--- src/rtl/elevator_pkg.sv ---
// elevator_pkg: shared types, direction codes and floor-mask helpers for the elevator controller.
// Latency: n/a (types and pure functions only).
// Backpressure: n/a.
// Contents: state_t {IDLE, MOVE, DOOR}, DIR_* codes, NUM_FLOORS, floor_t and 4-bit floor-mask helpers.
package elevator_pkg;

   localparam int NUM_FLOORS = 4;

   typedef logic [1:0] floor_t;

   typedef enum logic [1:0] {
      IDLE = 2'd0,
      MOVE = 2'd1,
      DOOR = 2'd2
   } state_t;

   localparam logic [1:0] DIR_IDLE = 2'b00;
   localparam logic [1:0] DIR_UP   = 2'b01;
   localparam logic [1:0] DIR_DOWN = 2'b10;

   // One bit per floor, bit 0 = floor 1.
   function automatic logic [NUM_FLOORS-1:0] floor_onehot(input floor_t f);
      logic [NUM_FLOORS-1:0] one;
      one = 4'b0001;
      return one << f;
   endfunction

   // Floors strictly above f.
   function automatic logic [NUM_FLOORS-1:0] above_mask(input floor_t f);
      logic [NUM_FLOORS-1:0] m;
      m = 4'b1110;
      return m << f;
   endfunction

   // Floors strictly below f.
   function automatic logic [NUM_FLOORS-1:0] below_mask(input floor_t f);
      return ~(above_mask(f) | floor_onehot(f));
   endfunction

endpackage

--- src/rtl/elevator_request_latch.sv ---
// request_latch: bank of W independent set/clear request registers (one per call button).
// Latency: a set or clear takes effect on the next rising edge; clear wins over a same-cycle set.
// Backpressure: none; every set is accepted unless cleared in the same cycle.
// Ports: clk, rst (sync, active high), i_set[W], i_clr[W], o_q[W] registered request state.
module request_latch #(
   parameter int W = 10
) (
   input  logic         clk,
   input  logic         rst,
   input  logic [W-1:0] i_set,
   input  logic [W-1:0] i_clr,
   output logic [W-1:0] o_q
);

   logic [W-1:0] r_q;

   always_ff @(posedge clk) begin
      if (rst) begin
         r_q <= '0;
      end else begin
         r_q <= (r_q | i_set) & ~i_clr;
      end
   end

   assign o_q = r_q;

endmodule

--- src/rtl/elevator.sv ---
// elevator: single-car 4-floor controller, latched hall/car calls, collective (SCAN) scheduling.
// Latency: a call is latched one edge after it is sampled; floor-to-floor takes MOVE_CYCLES, a stop DOOR_CYCLES+1.
// Backpressure: none; buttons are level-sampled every cycle and all presses are accepted except at an open door.
// Ports: clk, rst (sync, active high); U1..U3 / D2..D4 hall buttons; F1..F4 car buttons;
//        *_led latched call indicators; Floor (0 = floor 1); Direction (00 idle, 01 up, 10 down);
//        door_open high while the door is open; Opened pulses on the cycle the door closes.
// Build option ELEVATOR_DOOR_REOPEN_EN: a button for the current floor while the door is open
//        restarts the door timer (default build: such presses are simply dropped).
module elevator
   import elevator_pkg::*;
#(
   parameter int MOVE_CYCLES = 4,
   parameter int DOOR_CYCLES = 3
) (
   input  logic       clk,
   input  logic       rst,
   input  logic       U1,
   input  logic       U2,
   input  logic       U3,
   input  logic       D2,
   input  logic       D3,
   input  logic       D4,
   input  logic       F1,
   input  logic       F2,
   input  logic       F3,
   input  logic       F4,
   output logic       U1_led,
   output logic       U2_led,
   output logic       U3_led,
   output logic       D2_led,
   output logic       D3_led,
   output logic       D4_led,
   output logic       F1_led,
   output logic       F2_led,
   output logic       F3_led,
   output logic       F4_led,
   output logic [1:0] Floor,
   output logic [1:0] Direction,
   output logic       door_open,
   output logic       Opened
);

   localparam int MAXC = (MOVE_CYCLES > DOOR_CYCLES) ? MOVE_CYCLES : DOOR_CYCLES;
   localparam int CW   = $clog2(MAXC + 1);
   // MOVE counts 0..MOVE_CYCLES-1; DOOR counts 0..DOOR_CYCLES, the last value being the closing cycle.
   localparam logic [CW-1:0] MOVE_LAST = CW'(MOVE_CYCLES - 1);
   localparam logic [CW-1:0] DOOR_LAST = CW'(DOOR_CYCLES);

   state_t        r_state, w_state_nxt;
   floor_t        r_floor, w_floor_nxt;
   logic [1:0]    r_dir, w_dir_nxt;
   logic [CW-1:0] r_cnt, w_cnt_nxt;

   // Per-floor views, index = floor. Up has no floor 4, down has no floor 1.
   logic [3:0] w_btn_up, w_btn_dn, w_btn_car;
   logic [3:0] w_led_up, w_led_dn, w_led_car;
   logic [3:0] w_set_up, w_set_dn, w_set_car;
   logic [3:0] w_pend_up, w_pend_dn, w_pend_car, w_pend;
   logic [3:0] w_here, w_absorb, w_oh;
   logic [9:0] w_set, w_clr, w_q;

   logic   w_door_open;
   logic   w_above, w_below;
   floor_t w_nf, w_sf;
   logic   w_nf_ahead, w_nf_edge, w_nf_stop;
   logic   w_enter, w_both;

   assign w_btn_up  = {1'b0, U3, U2, U1};
   assign w_btn_dn  = {D4, D3, D2, 1'b0};
   assign w_btn_car = {F4, F3, F2, F1};

   assign w_led_up  = {1'b0, w_q[2:0]};
   assign w_led_dn  = {w_q[5:3], 1'b0};
   assign w_led_car = w_q[9:6];

   assign w_here      = floor_onehot(r_floor);
   assign w_door_open = (r_state == DOOR) && (r_cnt != DOOR_LAST);

   // While the door stands open at a floor, calls for that floor are already being served.
   assign w_absorb  = w_door_open ? w_here : 4'b0000;
   assign w_set_up  = w_btn_up  & ~w_absorb;
   assign w_set_dn  = w_btn_dn  & ~w_absorb;
   assign w_set_car = w_btn_car & ~w_absorb;

   // Scheduling sees this cycle's presses too, so a press at a floor where the car is about
   // to stop is cleared on the same edge and its LED never lights.
   assign w_pend_up  = w_led_up  | w_set_up;
   assign w_pend_dn  = w_led_dn  | w_set_dn;
   assign w_pend_car = w_led_car | w_set_car;
   assign w_pend     = w_pend_up | w_pend_dn | w_pend_car;

   assign w_above = |(w_pend & above_mask(r_floor));
   assign w_below = |(w_pend & below_mask(r_floor));

   // Floor the car reaches at the end of the current hop.
   assign w_nf       = (r_dir == DIR_DOWN) ? (r_floor - 2'd1) : (r_floor + 2'd1);
   assign w_nf_ahead = (r_dir == DIR_DOWN) ? |(w_pend & below_mask(w_nf))
                                           : |(w_pend & above_mask(w_nf));
   assign w_nf_edge  = (w_nf == 2'd0) || (w_nf == 2'd3);
   assign w_nf_stop  = w_pend_car[w_nf]
                     | ((r_dir == DIR_UP)   & w_pend_up[w_nf])
                     | ((r_dir == DIR_DOWN) & w_pend_dn[w_nf])
                     | ~w_nf_ahead;

`ifdef ELEVATOR_DOOR_REOPEN_EN
   logic w_reopen;
   assign w_reopen = |((w_btn_up | w_btn_dn | w_btn_car) & w_here);
`endif

   always_ff @(posedge clk) begin
      if (rst) begin
         r_state <= IDLE;
         r_floor <= '0;
         r_dir   <= DIR_IDLE;
         r_cnt   <= '0;
      end else begin
         r_state <= w_state_nxt;
         r_floor <= w_floor_nxt;
         r_dir   <= w_dir_nxt;
         r_cnt   <= w_cnt_nxt;
      end
   end

   always_comb begin
      w_state_nxt = r_state;
      w_floor_nxt = r_floor;
      w_dir_nxt   = r_dir;
      w_cnt_nxt   = r_cnt;
      w_enter     = 1'b0;
      w_sf        = r_floor;
      w_both      = 1'b0;
      case (r_state)
         IDLE: begin
            if (|(w_pend & w_here)) begin
               // Idle direction: every call at this floor is served.
               w_enter = 1'b1;
               w_both  = 1'b1;
            end else if (w_above) begin
               w_state_nxt = MOVE;
               w_dir_nxt   = DIR_UP;
               w_cnt_nxt   = '0;
            end else if (w_below) begin
               w_state_nxt = MOVE;
               w_dir_nxt   = DIR_DOWN;
               w_cnt_nxt   = '0;
            end
         end
         MOVE: begin
            if (r_cnt == MOVE_LAST) begin
               w_floor_nxt = w_nf;
               if (w_nf_stop) begin
                  w_enter = 1'b1;
                  w_sf    = w_nf;
                  // At an end floor, or with nothing further ahead, the car turns or idles
                  // after this stop, so the opposite hall call is served here as well.
                  w_both  = w_nf_edge | ~w_nf_ahead;
               end else begin
                  w_cnt_nxt = '0;
               end
            end else begin
               w_cnt_nxt = r_cnt + CW'(1);
            end
         end
         DOOR: begin
            if (r_cnt == DOOR_LAST) begin
               w_cnt_nxt = '0;
               if (r_dir == DIR_DOWN) begin
                  if (w_below) begin
                     w_state_nxt = MOVE;
                     w_dir_nxt   = DIR_DOWN;
                  end else if (w_above) begin
                     w_state_nxt = MOVE;
                     w_dir_nxt   = DIR_UP;
                  end else begin
                     w_state_nxt = IDLE;
                     w_dir_nxt   = DIR_IDLE;
                  end
               end else begin
                  // Up and idle both prefer upward travel.
                  if (w_above) begin
                     w_state_nxt = MOVE;
                     w_dir_nxt   = DIR_UP;
                  end else if (w_below) begin
                     w_state_nxt = MOVE;
                     w_dir_nxt   = DIR_DOWN;
                  end else begin
                     w_state_nxt = IDLE;
                     w_dir_nxt   = DIR_IDLE;
                  end
               end
            end else begin
               w_cnt_nxt = r_cnt + CW'(1);
`ifdef ELEVATOR_DOOR_REOPEN_EN
               if (w_reopen) begin
                  w_cnt_nxt = '0;
               end
`endif
            end
         end
         default: begin
            w_state_nxt = IDLE;
            w_dir_nxt   = DIR_IDLE;
            w_cnt_nxt   = '0;
         end
      endcase
      if (w_enter) begin
         w_state_nxt = DOOR;
         w_cnt_nxt   = '0;
      end
   end

   // Service clear on the edge the car enters DOOR at floor w_sf.
   always_comb begin
      w_oh  = floor_onehot(w_sf);
      w_clr = '0;
      if (w_enter) begin
         w_clr[9:6] = w_oh;
         if (w_both || (r_dir == DIR_UP)) begin
            w_clr[2:0] = w_oh[2:0];
         end
         if (w_both || (r_dir == DIR_DOWN)) begin
            w_clr[5:3] = w_oh[3:1];
         end
      end
   end

   assign w_set = {w_set_car, w_set_dn[3:1], w_set_up[2:0]};

   request_latch #(
      .W(10)
   ) u_req (
      .clk  (clk),
      .rst  (rst),
      .i_set(w_set),
      .i_clr(w_clr),
      .o_q  (w_q)
   );

   assign U1_led = w_q[0];
   assign U2_led = w_q[1];
   assign U3_led = w_q[2];
   assign D2_led = w_q[3];
   assign D3_led = w_q[4];
   assign D4_led = w_q[5];
   assign F1_led = w_q[6];
   assign F2_led = w_q[7];
   assign F3_led = w_q[8];
   assign F4_led = w_q[9];

   assign Floor     = r_floor;
   assign Direction = r_dir;
   assign door_open = w_door_open;
   assign Opened    = (r_state == DOOR) && (r_cnt == DOOR_LAST);

endmodule

--- config.mk ---
export PLATFORM = asap7
export DESIGN_NAME = elevator
export DESIGN_NICKNAME = d
export VERILOG_FILES = /design/src/rtl/elevator_pkg.sv /design/src/rtl/elevator_request_latch.sv /design/src/rtl/elevator.sv
export SDC_FILE = /design/constraint.sdc
export NUM_CORES = 1
export LEC_CHECK = 0
export BUFFER_PORTS_ARGS = -buffer_cell BUFx2_ASAP7_75t_R
export CORE_MARGIN = 0.5
export CORE_UTILIZATION = 30
export CORNER = TC
export DETAILED_ROUTE_END_ITERATION = 16
export REMOVE_ABC_BUFFERS = 1
export SYNTH_ARGS = -nofsm -noshare
export SYNTH_HDL_FRONTEND = slang
export SYNTH_SLANG_ARGS = --single-unit
--- constraint.sdc ---
# times in ps, capacitances in fF
create_clock -name clk -period 760 [get_ports clk]
set_input_delay 0 -clock clk [delete_from_list [all_inputs] [get_ports clk]]
set_output_delay 0 -clock clk [all_outputs]
set_load 2 [all_outputs]
== Yosys cells after proc, flatten, opt, wreduce, memory -nomap -nowiden ==
Cells that the tools add are included.

* Flip-flop bits (word level): 19
* Output and inout bits: 16
* Logic and storage cells: 125

* Mux-type cells: 49
* Add/sub/neg operators: 3
* Shift-type cells: 5
* Bitwise gates (word level): 29
* Magnitude comparators: 1
* Reduce and logical (&&, ||, !) cells: 17
* Eq/ne operators: 15

{| class="wikitable"
|+ Operators with widths
! kind !! number
|-
| $mux 2 || 18
|-
| $and 4x4->4 || 7
|-
| $mux 3 || 8
|-
| $or 4x4->4 || 6
|-
| $reduce_or 4->1 || 5
|-
| $mux 1 || 13
|-
| $ne 3x3->1 const B || 4
|-
| $not 4->4 || 3
|-
| $pmux 2 s3 || 2
|-
| $shl 1x2->4 const A || 3
|-
| $and 10x10->10 || 1
|-
| $mux 10 || 1
|-
| $not 10->10 || 1
|-
| $or 10x10->10 || 1
|-
| $pmux 3 s3 || 1
|-
| $reduce_and 4->1 || 2
|-
| $shl 4x2->4 const A || 2
|-
| $bmux 1 s2 || 3
|-
| $eq 2x2->1 const B || 3
|-
| $ne 2x2->1 const B || 3
|-
| $and 3x4->4 || 1
|-
| $eq 2x1->1 const B || 2
|-
| $logic_not 2->1 || 2
|-
| $mux 4 || 1
|-
| other kinds (17) || 26
|}

== Logic depth before layout (Yosys ltp) ==
Gate-level depths: netlist of run 1.

* Depth after elaboration: 21
* Mapped depth: 11
* Gate-level depth less buffers: 8

== By module ==
From an unflattened synthesis of run 1, not the netlist that was laid out.

* Cells, all modules: 225
* Area, all modules: 27.265 um2

{| class="wikitable"
|+ Modules (own cells, without submodules)
! module !! times used !! cells an instance !! area an instance (um2)
|-
| elevator || 1 || 184 || 21.695
|-
| request_latch || 1 || 41 || 5.570
|}

== Least setup slack after synthesis of run 1 ==
Ideal clock, no wire load.

* Path type: register to register
* From: register r_cnt[0]
* To: register u_req.r_q[4] (netlist: u_req.o_q[4])
* Path buffers: 1
* Stages on the path, launching flop included: 10
* Library setup time: 6.3 ps
* Slack: 389.7 ps
* Required time: 753.7 ps
* Arrival: 363.9 ps
* Cells stage by stage: DFFHQNx1 > OR2x2 > OA211x2 > BUFx6f > AO21x1 > AND3x1 > OR5x1 > OA211x2 > OR4x1 > AO32x1

* Cells in the longest elaborated chain, start to end: 21

{| class="wikitable"
|+ Ends and longest elaborated chain
! item !! line !! source
|-
| from (decl) || elevator.sv:52 || <nowiki>logic [CW-1:0] r_cnt, w_cnt_nxt;</nowiki>
|-
| from (signal assigned) || elevator.sv:120 || <nowiki>r_cnt <= w_cnt_nxt;</nowiki>
|-
| $ne 3x2->1 || elevator.sv:77 || <nowiki>assign w_door_open = (r_state == DOOR) && (r_cnt != DOOR_LAST);</nowiki>
|-
| $logic_and 1x1->1 || elevator.sv:77 ||
|-
| $mux 4 || elevator.sv:80 || <nowiki>assign w_absorb = w_door_open ? w_here : 4'b0000;</nowiki>
|-
| $not 4->4 || elevator.sv:81, elevator.sv:82, elevator.sv:83 ||
|-
| $and 3x4->4 or $and 4x4->4 (tied branches) || elevator.sv:81, elevator.sv:82 ||
|-
| $or 3x4->4 or $or 4x4->4 (tied branches) || elevator.sv:87, elevator.sv:88 ||
|-
| $or 4x4->4 (2 in series) || elevator.sv:90 || <nowiki>assign w_pend = w_pend_up | w_pend_dn | w_pend_car;</nowiki>
|-
| $and 4x4->4, on equally long branches || elevator.sv:98, elevator.sv:97 ||
|-
| [... 4 more ...] || -- ||
|-
| $mux 1 or $mux 2 (tied branches) || elevator.sv:151 || <nowiki>if (w_nf_stop) begin</nowiki>
|-
| $mux 1 or $mux 2 (tied branches) || elevator.sv:149 || <nowiki>if (r_cnt == MOVE_LAST) begin</nowiki>
|-
| $pmux 1 s2 or $mux 2 (tied branches) || elevator.sv:132 || <nowiki>case (r_state)</nowiki>
|-
| $logic_or 1x1->1 or $shl 1x2->4 (tied branches) || elevator.sv:221, elevator_pkg.sv:25 ||
|-
| $mux 3 || elevator.sv:221 || <nowiki>if (w_both || (r_dir == DIR_DOWN)) begin</nowiki>
|-
| $mux 10 || elevator.sv:216 || <nowiki>if (w_enter) begin</nowiki>
|-
| $not 10->10 || elevator_request_latch.sv:21 || <nowiki>r_q <= (r_q | i_set) & ~i_clr;</nowiki>
|-
| $and 10x10->10 * || elevator_request_latch.sv:21 ||
|-
| to (signal assigned) || elevator_request_latch.sv:21 ||
|-
| to (decl) || elevator_request_latch.sv:15 || <nowiki>logic [W-1:0] r_q;</nowiki>
|}

Mark *: on every way between the ends. The rest lies on a longest branch, timed or not. The select of a mux whose other input is x is not followed.
A chain may end at the register's enable or synchronous reset.

== Worst setup path in the final report of run 1 ==
* From: register r_floor[1] (netlist: Floor[1])
* To: register u_req.r_q[3] (netlist: u_req.o_q[3])

* Cells in the longest elaborated chain, start to end: 20

{| class="wikitable"
|+ Ends and longest elaborated chain
! item !! line !! source
|-
| from (decl) || elevator.sv:50 || <nowiki>floor_t r_floor, w_floor_nxt;</nowiki>
|-
| from (signal assigned) || elevator.sv:118 || <nowiki>r_floor <= w_floor_nxt;</nowiki>
|-
| branches (longest 19 deep; another with $add 2x1->2) || -- ||
|-
| $and 10x10->10 * || elevator_request_latch.sv:21 ||
|}

Mark *: on every way between the ends. The select of a mux whose other input is x is not followed.

==> results of run 1 <==
cells by family (layout without fill, tap and decap cells):
logic type,Yosys count,count (layout),synth area share (%)
flops,19,19,21.6
xor+xnor,4,4,2.50
simple gates,83,83,30.2
compound gates,80,80,35.3
buf+inv,43,66,10.3
power by group through the flow:
| stage | sequential, mW | clock [mW] | combinational [mW] |
|---|---|---|---|
| floorplan | 0.0532 | 0 | 0.0882 |
| global placement | 0.0550 | 0 | 0.106 |
| detailed placement | 0.0549 | 0 | 0.105 |
| CTS | 0.0535 | 0.0156 | 0.106 |
| global route | 0.0544 | 0.0163 | 0.111 |
| finish | 0.0535 | 0.0154 | 0.107 |
Yosys cell counts, drive strengths merged, types with 3 or more instances:
| cell | count | area (µm²) |
|---|---|---|
| OR2 | 4 | 0.350 |
| AO21 | 34 | 2.99 |
| XNOR2 | 3 | 0.481 |
| AND3 | 18 | 1.57 |
| INV | 31 | 1.43 |
| OA21 | 7 | 0.714 |
| AO32 | 6 | 0.700 |
| AND2 | 14 | 1.22 |
| OR3 | 10 | 0.875 |
| OR4 | 4 | 0.408 |
| AOI21 | 6 | 0.700 |
| AND4 | 9 | 0.919 |
| NOR2 | 6 | 0.525 |
| OA211 | 11 | 1.28 |
| DFFHQN | 19 | 5.54 |
| BUF | 12 | 1.22 |
| OAI21 | 4 | 0.467 |
| NAND2 | 12 | 1.05 |
worst max-delay path: stages, from the launching register on:
cell	delay (ps)
DFFHQNx1	118
INVx1	76
AND2x2	54
AO21x1	30
AND3x1	19
OR5x1	56
OA211x2	54
OR4x1	49
AO32x1	32
state kept, by name (all words and copies together) (netlist names):
register,cells
Direction,2
Floor,2
r_cnt,3
r_state,2
u_req.o_q,10
layout make-up:
type                       count  area [µm²]
clock buffer                   4       0.292
fill                         438        55.3
inverter                      31        1.43
multi-input combinational    167        17.5
sequential                    19        5.54
tap                           68        1.98
timing repair buffer          31        2.26
routing by layer:
layer | GRT usage (%) | vias up
M7 | 0 | -
M6 | 0 | 0
M5 | 1.71 | 0
M4 | 1.32 | 25
M3 | 15.1 | 145
M2 | 18.1 | 1235
M1 | - | 875
layout by cell type, fill, tap and decap left out, drive strengths merged, types with 2 or more instances in the layout:
master | Yosys | final
BUF | 12 | 35
AO21 | 34 | 34
INV | 31 | 31
DFFHQN | 19 | 19
AND3 | 18 | 18
AND2 | 14 | 14
NAND2 | 12 | 12
OA211 | 11 | 11
OR3 | 10 | 10
AND4 | 9 | 9
OA21 | 7 | 7
AO32 | 6 | 6
NOR2 | 6 | 6
AOI21 | 6 | 6
OR2 | 4 | 4
OR4 | 4 | 4
OAI21 | 4 | 4
XNOR2 | 3 | 3
AO31 | 2 | 2
NOR3 | 2 | 2
OR5 | 2 | 2
OA33 | 2 | 2
OAI22 | 2 | 2
how the worst min path moves through the flow:
| stage | startpoint | end | slack, ps | cells after the start |
|---|---|---|---|---|
| finish | F3 | u_req.o_q[8] | -0.7 | 5 |
| global placement | rst | r_state[1] | 37 | 2 |
| global route | F4 | u_req.o_q[9] | 1 | 5 |
| CTS | F4 | u_req.o_q[9] | 0.01 | 5 |
| floorplan | rst | r_state[1] | -3 | 1 |
| detailed placement | rst | r_state[1] | 37 | 2 |
==> parameters.txt, run 1 <==
Parameter                              Value

Outcome
  Status    complete, but fails checks
  Violated checks    negative hold slack

STA
  Setup repair after global routing missed its margin    no
  Tightest Pin Transition    about 140 ps
  Layout Skew    around 4.7 ps
  Worst path setup slack after routing    about 270 ps
  Setup TNS    0 ps
  Fin Hold WS    -0.742 ps
  Minimum period implied by the final worst setup slack    approximately 490 ps
  F_max    2.03 GHz
  Max transition margin    54.7%
  Final critical-path share of the clock period    64.7%
  Final setup violation count    0
  Final count of hold timing violations    1
  Final slew viol count    0

Die
  Placement row count    34
  Overall die area    approximately 100 µm²
  Number of top-level pins    28
  Core region area    84.3 µm²
  Starting density of the core    between 30% and 40%
  Die X    between 10 and 15 µm
  Die Span Y    between 10 and 15 µm

GRT
  Pin count of the biggest net entering global routing    20
  Wire length of the first global-routing pass    987 µm
  Overall routing resource usage    7.52%
  Congestion Overflow GR    0
  Via count of the first global-routing pass    approximately 2100

Placed design
  Worst slack, placed    280 ps
  Number of cells in the design after placement    about 310
  Weighted congestion reported at the end of routability-driven placement    0.552
  Placed inst area    about 28 µm²
  Port-buffer cells    27
  Sum of net half-perimeters after detailed placement    between 400 and 500 µm

Finish
  Non-Filler Instances    320
  Share of cells above drive strength 1    roughly a third
  Layout Utilization    34.4%
  Final instance area    29.0 µm²
  Layout-stage area growth over the synthesis result    12.9%
  Diode count    0
  Post-layout net count    around 270

Clocking
  Root buffer cell    BUFx2
  Quantity of gates resized following cts    0
  Clock Pin Slew Worst Setup and Hold Paths    38 ps
  Post-CTS repair timing setup buffer count    0
  Hold-fix buffers at CTS    4
  CTS Buf Count    3
  Deepest level of the CTS H-tree    1
  Clock latency on the worst-skew pair    48 ps
  Buffer levels on the longest clock path    2
  Number of sinks driven by the clock tree    19
  TritonCTS clock tree    built

Routing
  Number of design-rule violations left by the first detailed-router iteration    47
  Final routed wire length divided by cell count    1.96 µm
  Highest metal layer with signal wires    M5
  Via density    ~7.1
  Antenna Nets Post-Route    0
  Via total after detailed routing    roughly 2300
  M3 wirelength from detailed routing    roughly 310 µm
  DR pass1 iterations    4
  Detailed-routed wire length on M4    between 50 and 60 µm
  Routed length on M2    around 250 µm
  DRT Wirelength    between 600 and 700 µm
  Post-route DRC violation count    0

Worst setup path
  Reg-to-reg critical path endpoint    u_req.o_q[3]
  Critical Path Source Type    register
  Critical path class    reg -> reg
  Worst r2r path cells    8
  Sort of element at the end of the critical path    register
  Crit path to    u_req.o_q[3]
  Source of the critical timing path    Floor[1]
  Data arrival time of the critical path    between 500 and 600 ps
  Data required time at the worst endpoint    a little over 800 ps
  Largest fanout on the critical path    17
  FF-to-FF setup slack    between 200 and 300 ps
  Worst reg2reg path startpoint    Floor[1]

Synthesis
  Proportion of synthesized flip-flops having asynchronous set or reset    0%
  Number of flip-flops and latches in the synthesized netlist    19
  Summed instance area of the synthesized netlist    25.6 µm²
  Number of unique standard cell types used by synthesis    38
  Post-synth top flop    DFFHQNx1
  Proportion of synthesized chip area in sequential cells    between 20% and 30%
  Count of synthesis-stage warnings from yosys    1
  Gate Count Post-Synth    229
  Mean area per synthesized cell    about 0.11 µm²

Run
  Max-cap viol count    0

Pwr
  NetSw    approximately 0.077 mW
  Leakage Power    23.4 nW
  Relative contribution of combinational cells to total power    roughly 60%
  Flop pwr share    a little under a third
  Fraction of power consumed by the clock network    ~8.8%
  Switching fraction of total power    around 44%
  Total power density per cell area    just over 6000 nW/µm²
  Internal    about 0.1 mW
  Worst voltage drop across the vdd grid    roughly 0.0011 V
  Total power    0.176 mW

Worst hold path
  Class of the worst hold path    in -> reg
Note: power is estimated with default switching activity, not from simulation.
==> inputs of run 2 (changes only) <==
==> constraint.sdc (replaced) <==
# times in ps, capacitances in fF
create_clock -name clk -period 510 [get_ports clk]
set_input_delay 0 -clock clk [delete_from_list [all_inputs] [get_ports clk]]
set_output_delay 0 -clock clk [all_outputs]
set_load 2 [all_outputs]
==> run 2 against run 1 <==
Net effect: highest routed layer unchanged; combinational power up 50%; the run now ends clean; clock skew fell by 0.50 ps; worst setup slack worse by 200 ps; largest power group unchanged; final cell count rose by 2.2%; via count about the same; non-clock buffer count is 7 higher; register-to-register slack lost 200 ps; final area up 2.4%; hold slack improved by 4.3 ps; maximum frequency rose by 12%.
==> parameters.txt, run 2 (synthesis results as in run 1) <==
Parameter                              Value

Outcome
  Status    complete, no violations

Clocking
  Deepest level of the CTS H-tree    1 (unchanged)
  Clock latency on the worst-skew pair    48 ps (about the same)
  Buffer levels on the longest clock path    2 (unchanged)
  TritonCTS clock tree    built
  CTS Buf Count    3 (unchanged)
  Quantity of gates resized following cts    0 (unchanged)
  Root buffer cell    BUFx2
  Clock Pin Slew Worst Setup and Hold Paths    37 ps (about the same)
  Post-CTS repair timing setup buffer count    0 (unchanged)
  Number of sinks driven by the clock tree    19 (unchanged)
  Hold-fix buffers at CTS    8 (+4)

Die
  Placement row count    34 (unchanged)
  Die X    10.2 µm (unchanged)
  Starting density of the core    30.4% (unchanged)
  Number of top-level pins    28 (unchanged)
  Core region area    84.3 µm² (unchanged)
  Overall die area    105 µm² (unchanged)
  Die Span Y    10.2 µm (unchanged)

Finish
  Layout-stage area growth over the synthesis result    15.6%
  Diode count    0 (unchanged)
  Commonest non-fill, non-tap cell in the layout    BUFx2
  Final instance area    29.6 µm² (+2.4%)
  Number of fill cells in the layout    468 (+6.8%)
  Max FFs per register    10 (unchanged)
  Most frequent cells in the layout    BUFx2, AO21x1, INVx1, DFFHQNx1, AND3x1
  Share of cells above drive strength 1    36.3% (+1.8 points)
  Post-layout net count    272 (+2.6%)
  Non-Filler Instances    327 (+2.2%)

Placed design
  Worst slack, placed    84.7 ps (-195 ps)
  Placed inst area    28.6 µm² (+0.92%)
  Sum of net half-perimeters after detailed placement    467 µm (+0.86%)
  Number of cells in the design after placement    315 (+0.96%)
  Weighted congestion reported at the end of routability-driven placement    0.550 (-0.33%)
  Port-buffer cells    27 (unchanged)

GRT
  Overall routing resource usage    7.79% (+0.27 points)
  M2 layer usage reported by global route    19.4% (+1.3 points)
  Congestion Overflow GR    0 (unchanged)
  Wire length of the first global-routing pass    1.00 mm (+1.4%)
  Most congested layer reported by global routing    M2
  Pin count of the biggest net entering global routing    20 (unchanged)
  M4 global-route usage    1.44% (+0.12 points)
  Global Route M3 Usage    14.8% (-0.28 points)
  Via count of the first global-routing pass    2010 (-3.4%)

STA
  Layout Skew    4.15 ps (-0.502 ps)
  Minimum period implied by the final worst setup slack    441 ps (-50.8 ps)
  Final setup violation count    0 (unchanged)
  Worst path setup slack after routing    69.0 ps (-199 ps)
  Fin Hold WS    3.52 ps (+4.26 ps)
  Tightest Pin Transition    107 ps (-38.1 ps)
  Final critical-path share of the clock period    86.5% (+22 points)
  Final count of hold timing violations    0 (-1)
  Final slew viol count    0 (unchanged)
  F_max    2.27 GHz (+12%)
  Setup repair after global routing missed its margin    no
  Max transition margin    66.6% (+12 points)
  Setup TNS    0 ps (unchanged)

Worst setup path
  Critical Path Source Type    register
  Critical path class    reg -> reg
  Data arrival time of the critical path    489 ps (-52 ps)
  Data required time at the worst endpoint    558 ps (-251 ps)
  Sort of element at the end of the critical path    register
  Largest fanout on the critical path    19 (+2)

Routing
  Number of design-rule violations left by the first detailed-router iteration    64 (+36%)
  DRT Wirelength    630 µm (+0.32%)
  Antenna Nets Post-Route    0 (unchanged)
  DR pass1 iterations    4 (unchanged)
  Final routed wire length divided by cell count    1.93 µm (-1.8%)
  Post-route DRC violation count    0 (unchanged)
  Via total after detailed routing    2278 (-0.088%)
  Via density    6.97 (-2.2%)

Pwr
  Total power density per cell area    9070 nW/µm² (+50%)
  Worst voltage drop across the vdd grid    0.00142 V (+26%)
  Leakage Power    24.6 nW (+4.8%)

Run
  Max-cap viol count    0 (unchanged)

Worst hold path
  Class of the worst hold path    in -> reg
-- run 2: changes by cell type in the layout (fill, tap and decap cells not counted), sizes merged --
cell | before | now
BUF | 35 | 42
-- run 2: cell type report --
class	count	area, µm²	share of cell area, %
Sequential cell	19	5.54	18.7
Tap cell	68	1.98	6.69
Clock buffer	4	0.423	1.43
Timing Repair Buffer	38	2.81	9.49
Inverter	31	1.43	4.82
Multi-Input combinational cell	167	17.5	58.9
-- run 2: worst paths after layout --
kind	endpoint	cells after the start	startpoint	slack (ps)
setup / recovery	u_req.o_q[4]	8	r_state[1]	69
hold / removal	u_req.o_q[0]	4	U1	4
setup reg to reg	u_req.o_q[4]	8	r_state[1]	69
hold reg to reg	r_cnt[2]	2	r_cnt[2]	66
-- run 2: metal layers --
metal	part of all wire, %	routed length [µm]
M2	39	247
M3	49	306
M4	10	64
M5	1.9	12
M6	0	0
M7	0	0
-- run 2: metrics by stage --
stage,util (%),power [mW]
after floorplan,-,0.211
after global placement,34.0,0.239
after detailed placement,34.0,0.239
after CTS,35.2,0.269
after global routing,35.2,0.279
final,35.2,0.269
-- run 2: power breakdown --
group,switching [mW],internal [mW]
logic,0.0840,0.0759
clock network,0.0150,0.0143
registers,0.0169,0.0628
total,0.116,0.153
-- run 2: worst max-delay path, cell delays in order, from the launching register on --
cell and delay [ps]:
DFFHQNx1 89, INVx4 17, OA211x2 67, NAND2x1 38
AOI211x1 26, OR5x1 58, OA211x2 53, OR4x1 48
AO32x1 35
==> inputs of run 3 (changes only) <==
--- a/config.mk
+++ b/config.mk
@@ -7,10 +7,12 @@
 export LEC_CHECK = 0
 export BUFFER_PORTS_ARGS = -buffer_cell BUFx2_ASAP7_75t_R
 export CORE_MARGIN = 0.5
-export CORE_UTILIZATION = 30
+export CORE_UTILIZATION = 28
 export CORNER = TC
 export DETAILED_ROUTE_END_ITERATION = 16
 export REMOVE_ABC_BUFFERS = 1
 export SYNTH_ARGS = -nofsm -noshare
 export SYNTH_HDL_FRONTEND = slang
+export SYNTH_HIERARCHICAL = 1
+export SYNTH_MINIMUM_KEEP_SIZE = 0
 export SYNTH_SLANG_ARGS = --single-unit
==> run 3 against run 2 <==
Net effect: critical path depth grew 3; worst setup slack better by 40 ps; largest power group unchanged; sequential share of layout area shrank 0.72 points; clock skew fell by 0.45 ps; sequential power decreased by 15%; area after synthesis grew 6.3%; synthesized cell count fell by 1.7%; die area increased by 13%.
==> parameters.txt, run 3 <==
Parameter                              Value

Worst setup path
  Source of the critical timing path    r_state[0]
  Sort of element at the end of the critical path    register
  Slowest stage cell on the critical path    DFFHQNx1
  Ordered cell list for the critical path    INVx5, AO211x2, INVx5, AO31x2, OR3x1, AOI22x1, OA21x2, NOR2x1, AO32x1, NOR2x1, OA21x2
  Data arrival time of the critical path    438 ps (-50 ps)
  Worst reg2reg path startpoint    r_state[0]
  Biggest cell delay along the critical path    96 ps (+6 ps)
  Largest fanout on the critical path    14 (-5)
  Critical Path Source Type    register
  Data required time at the worst endpoint    548 ps (-10 ps)
  Critical path class    reg -> reg

Routing
  DR pass1 iterations    4 (unchanged)
  Number of design-rule violations left by the first detailed-router iteration    77 (+20%)
  DRT Wirelength    605 µm (-4.0%)
  Via total after detailed routing    2268 (-0.44%)
  Final routed wire length divided by cell count    1.83 µm (-5.1%)
  Post-route DRC violation count    0 (unchanged)
  Antenna Nets Post-Route    0 (unchanged)
  Via density    6.85 (-1.6%)

Synthesis
  Gate Count Post-Synth    225 (-1.7%)
  Proportion of synthesized chip area in sequential cells    20.3% (-1.3 points)
  Yosys top cell by area    DFFHQNx1
  Proportion of synthesized flip-flops having asynchronous set or reset    0% (unchanged)
  Number of unique standard cell types used by synthesis    43 (+13%)
  Post-synth top area share    20.3% (-1.3 points)
  Summed instance area of the synthesized netlist    27.3 µm² (+6.3%)
  Cell types occupying the most area after synthesis    DFFHQNx1, OA21x2, OR3x1
  Most numerous cell types in the synthesized netlist    OA21x2, DFFHQNx1, INVx1, OR3x1, NOR2x1
  Number of flip-flops and latches in the synthesized netlist    19 (unchanged)
  Count leader, synth    OA21x2
  Count of synthesis-stage warnings from yosys    33 (+32)
  Post-synth top flop    DFFHQNx1
  Mean area per synthesized cell    0.121 µm² (+8.2%)

Die
  Starting density of the core    28.7% (-1.7 points)
  Placement row count    36 (+5.9%)
  Core region area    95.0 µm² (+13%)
  Die Span Y    10.9 µm (+6.1%)
  Die X    10.9 µm (+6.1%)
  Number of top-level pins    28 (unchanged)
  Overall die area    118 µm² (+13%)

Clocking
  Clock latency on the worst-skew pair    47 ps (about the same)
  Post-CTS repair timing setup buffer count    0 (unchanged)
  Clock Pin Slew Worst Setup and Hold Paths    35 ps (-2 ps)
  Buffer levels on the longest clock path    2 (unchanged)
  TritonCTS clock tree    built
  CTS Buf Count    3 (unchanged)
  Deepest level of the CTS H-tree    1 (unchanged)
  Number of sinks driven by the clock tree    19 (unchanged)
  Root buffer cell    BUFx2

STA
  Final critical-path share of the clock period    78.6% (-7.9 points)
  Max transition margin    66.1% (-0.56 points)
  Final count of hold timing violations    0 (unchanged)
  Setup repair after global routing missed its margin    no
  Setup TNS    0 ps (unchanged)
  Tightest Pin Transition    109 ps (+1.80 ps)
  F_max    2.49 GHz (+10%)
  Layout Skew    3.69 ps (-0.453 ps)
  Minimum period implied by the final worst setup slack    401 ps (-40.1 ps)
  Final setup violation count    0 (unchanged)
  Final slew viol count    0 (unchanged)

Placed design
  Port-buffer cells    27 (unchanged)
  Sum of net half-perimeters after detailed placement    466 µm (-0.28%)
  Number of cells in the design after placement    315 (unchanged)
  Weighted congestion reported at the end of routability-driven placement    0.550 (about the same)

Pwr
  Total power    0.240 mW (-11%)
  Leakage Power    26.0 nW (+5.8%)
  Total power density per cell area    7800 nW/µm² (-14%)
  Worst voltage drop across the vdd grid    0.00135 V (-4.8%)

GRT
  Overall routing resource usage    6.14% (-1.7 points)
  Via count of the first global-routing pass    2026 (+0.80%)
  Wire length of the first global-routing pass    956 µm (-4.5%)
  Congestion Overflow GR    0 (unchanged)
  Pin count of the biggest net entering global routing    15 (-25%)

Run
  Max-cap viol count    0 (unchanged)

Finish
  Number of fill cells in the layout    458 (-2.1%)
  Non-Filler Instances    331 (+1.2%)
  Layout-stage area growth over the synthesis result    13.1%
  Most frequent cells in the layout    BUFx2, OA21x2, DFFHQNx1, INVx1, OR3x1
  Share of cells above drive strength 1    50.2% (+14 points)
  Diode count    0 (unchanged)
  Commonest non-fill, non-tap cell in the layout    BUFx2
  Post-layout net count    272 (unchanged)
  Max FFs per register    10 (unchanged)

Worst hold path
  Class of the worst hold path    in -> reg
  Launch instance of the worst min-delay path    rst

Outcome
  Status    complete, no violations
-- run 3: cell types whose count changed after synthesis, sizes merged, moves of 5 or more --
cell	delta
AO21	-21
OR3	+8
AND4	-8
INV	-8
NOR2	+11
OA21	+30
AND3	-9
OA211	-5
-- run 3: critical path, delay by kind of cell, from the launching register on --
kind                   cells  cell delay [ps]
buffers and inverters      2               38
DFF                        1               96
AOI/OAI and AO/OA          6              193
and+or+nand+nor            3               60
-- run 3: cell type report --
type | instances | area (µm²) | area share, %
inverter | 23 | 1.21 | 3.92
timing repair buffer | 41 | 3.02 | 9.79
clock buffer | 4 | 0.292 | 0.946
tap | 72 | 2.10 | 6.81
multi-input combinational | 172 | 18.7 | 60.6
sequential | 19 | 5.54 | 18.0
-- run 3: where the power goes --
| part | internal [mW] | switching (mW) |
|---|---|---|
| registers | 0.0562 | 0.0119 |
| logic | 0.0709 | 0.0789 |
| clock network | 0.00802 | 0.0145 |
| total | 0.135 | 0.105 |
-- run 3: layer usage --
layer,track usage [%],vias to the layer above,routed length (µm)
M7,0,-,0
M6,0,0,0
M5,1.32,0,11
M4,0.938,23,42
M3,12.3,149,295
M2,15.0,1216,255
M1,-,880,-
-- run 3: stage by stage --
step / setup WS [ps] / hold slack (ps) / cell area (µm²) / util (%)
5_1_grt: 102 / 1.14 / 30.8 / 32.5
3_3_place_gp: 120 / 43.3 / 29.7 / 31.2
3_5_place_dp: 118 / 43.5 / 29.7 / 31.2
4_1_cts: 114 / 1.38 / 30.8 / 32.4
2_1_floorplan: 128 / -4.31 / 25.4 / -
6_report: 109 / 4.11 / 30.8 / 32.5
-- run 3: path summary, 6_finish.rpt --
path              slack, ps           end  cells past startpoint
setup / recovery        109  u_req/o_q[5]                     11
hold / removal            4    r_state[1]                      3
setup reg to reg        109  u_req/o_q[5]                     11
hold reg to reg          67      r_cnt[2]                      2
-- run 3: cell families after synthesis --
group	share of synthesized area (%)
compound gates	41.6
xor+xnor	1.18
buf+inv	11.2
flops	20.3
simple gates	25.8
-- run 3: what timing repair did --
| action | 4_1_cts | 5_1_grt |
|---|---|---|
| hold buffers | 11 | 1 |
| hold endpoints to repair | 11 | 1 |
| gates resized for setup | 0 | 0 |
| endpoints found under the setup margin | 0 | 0 |
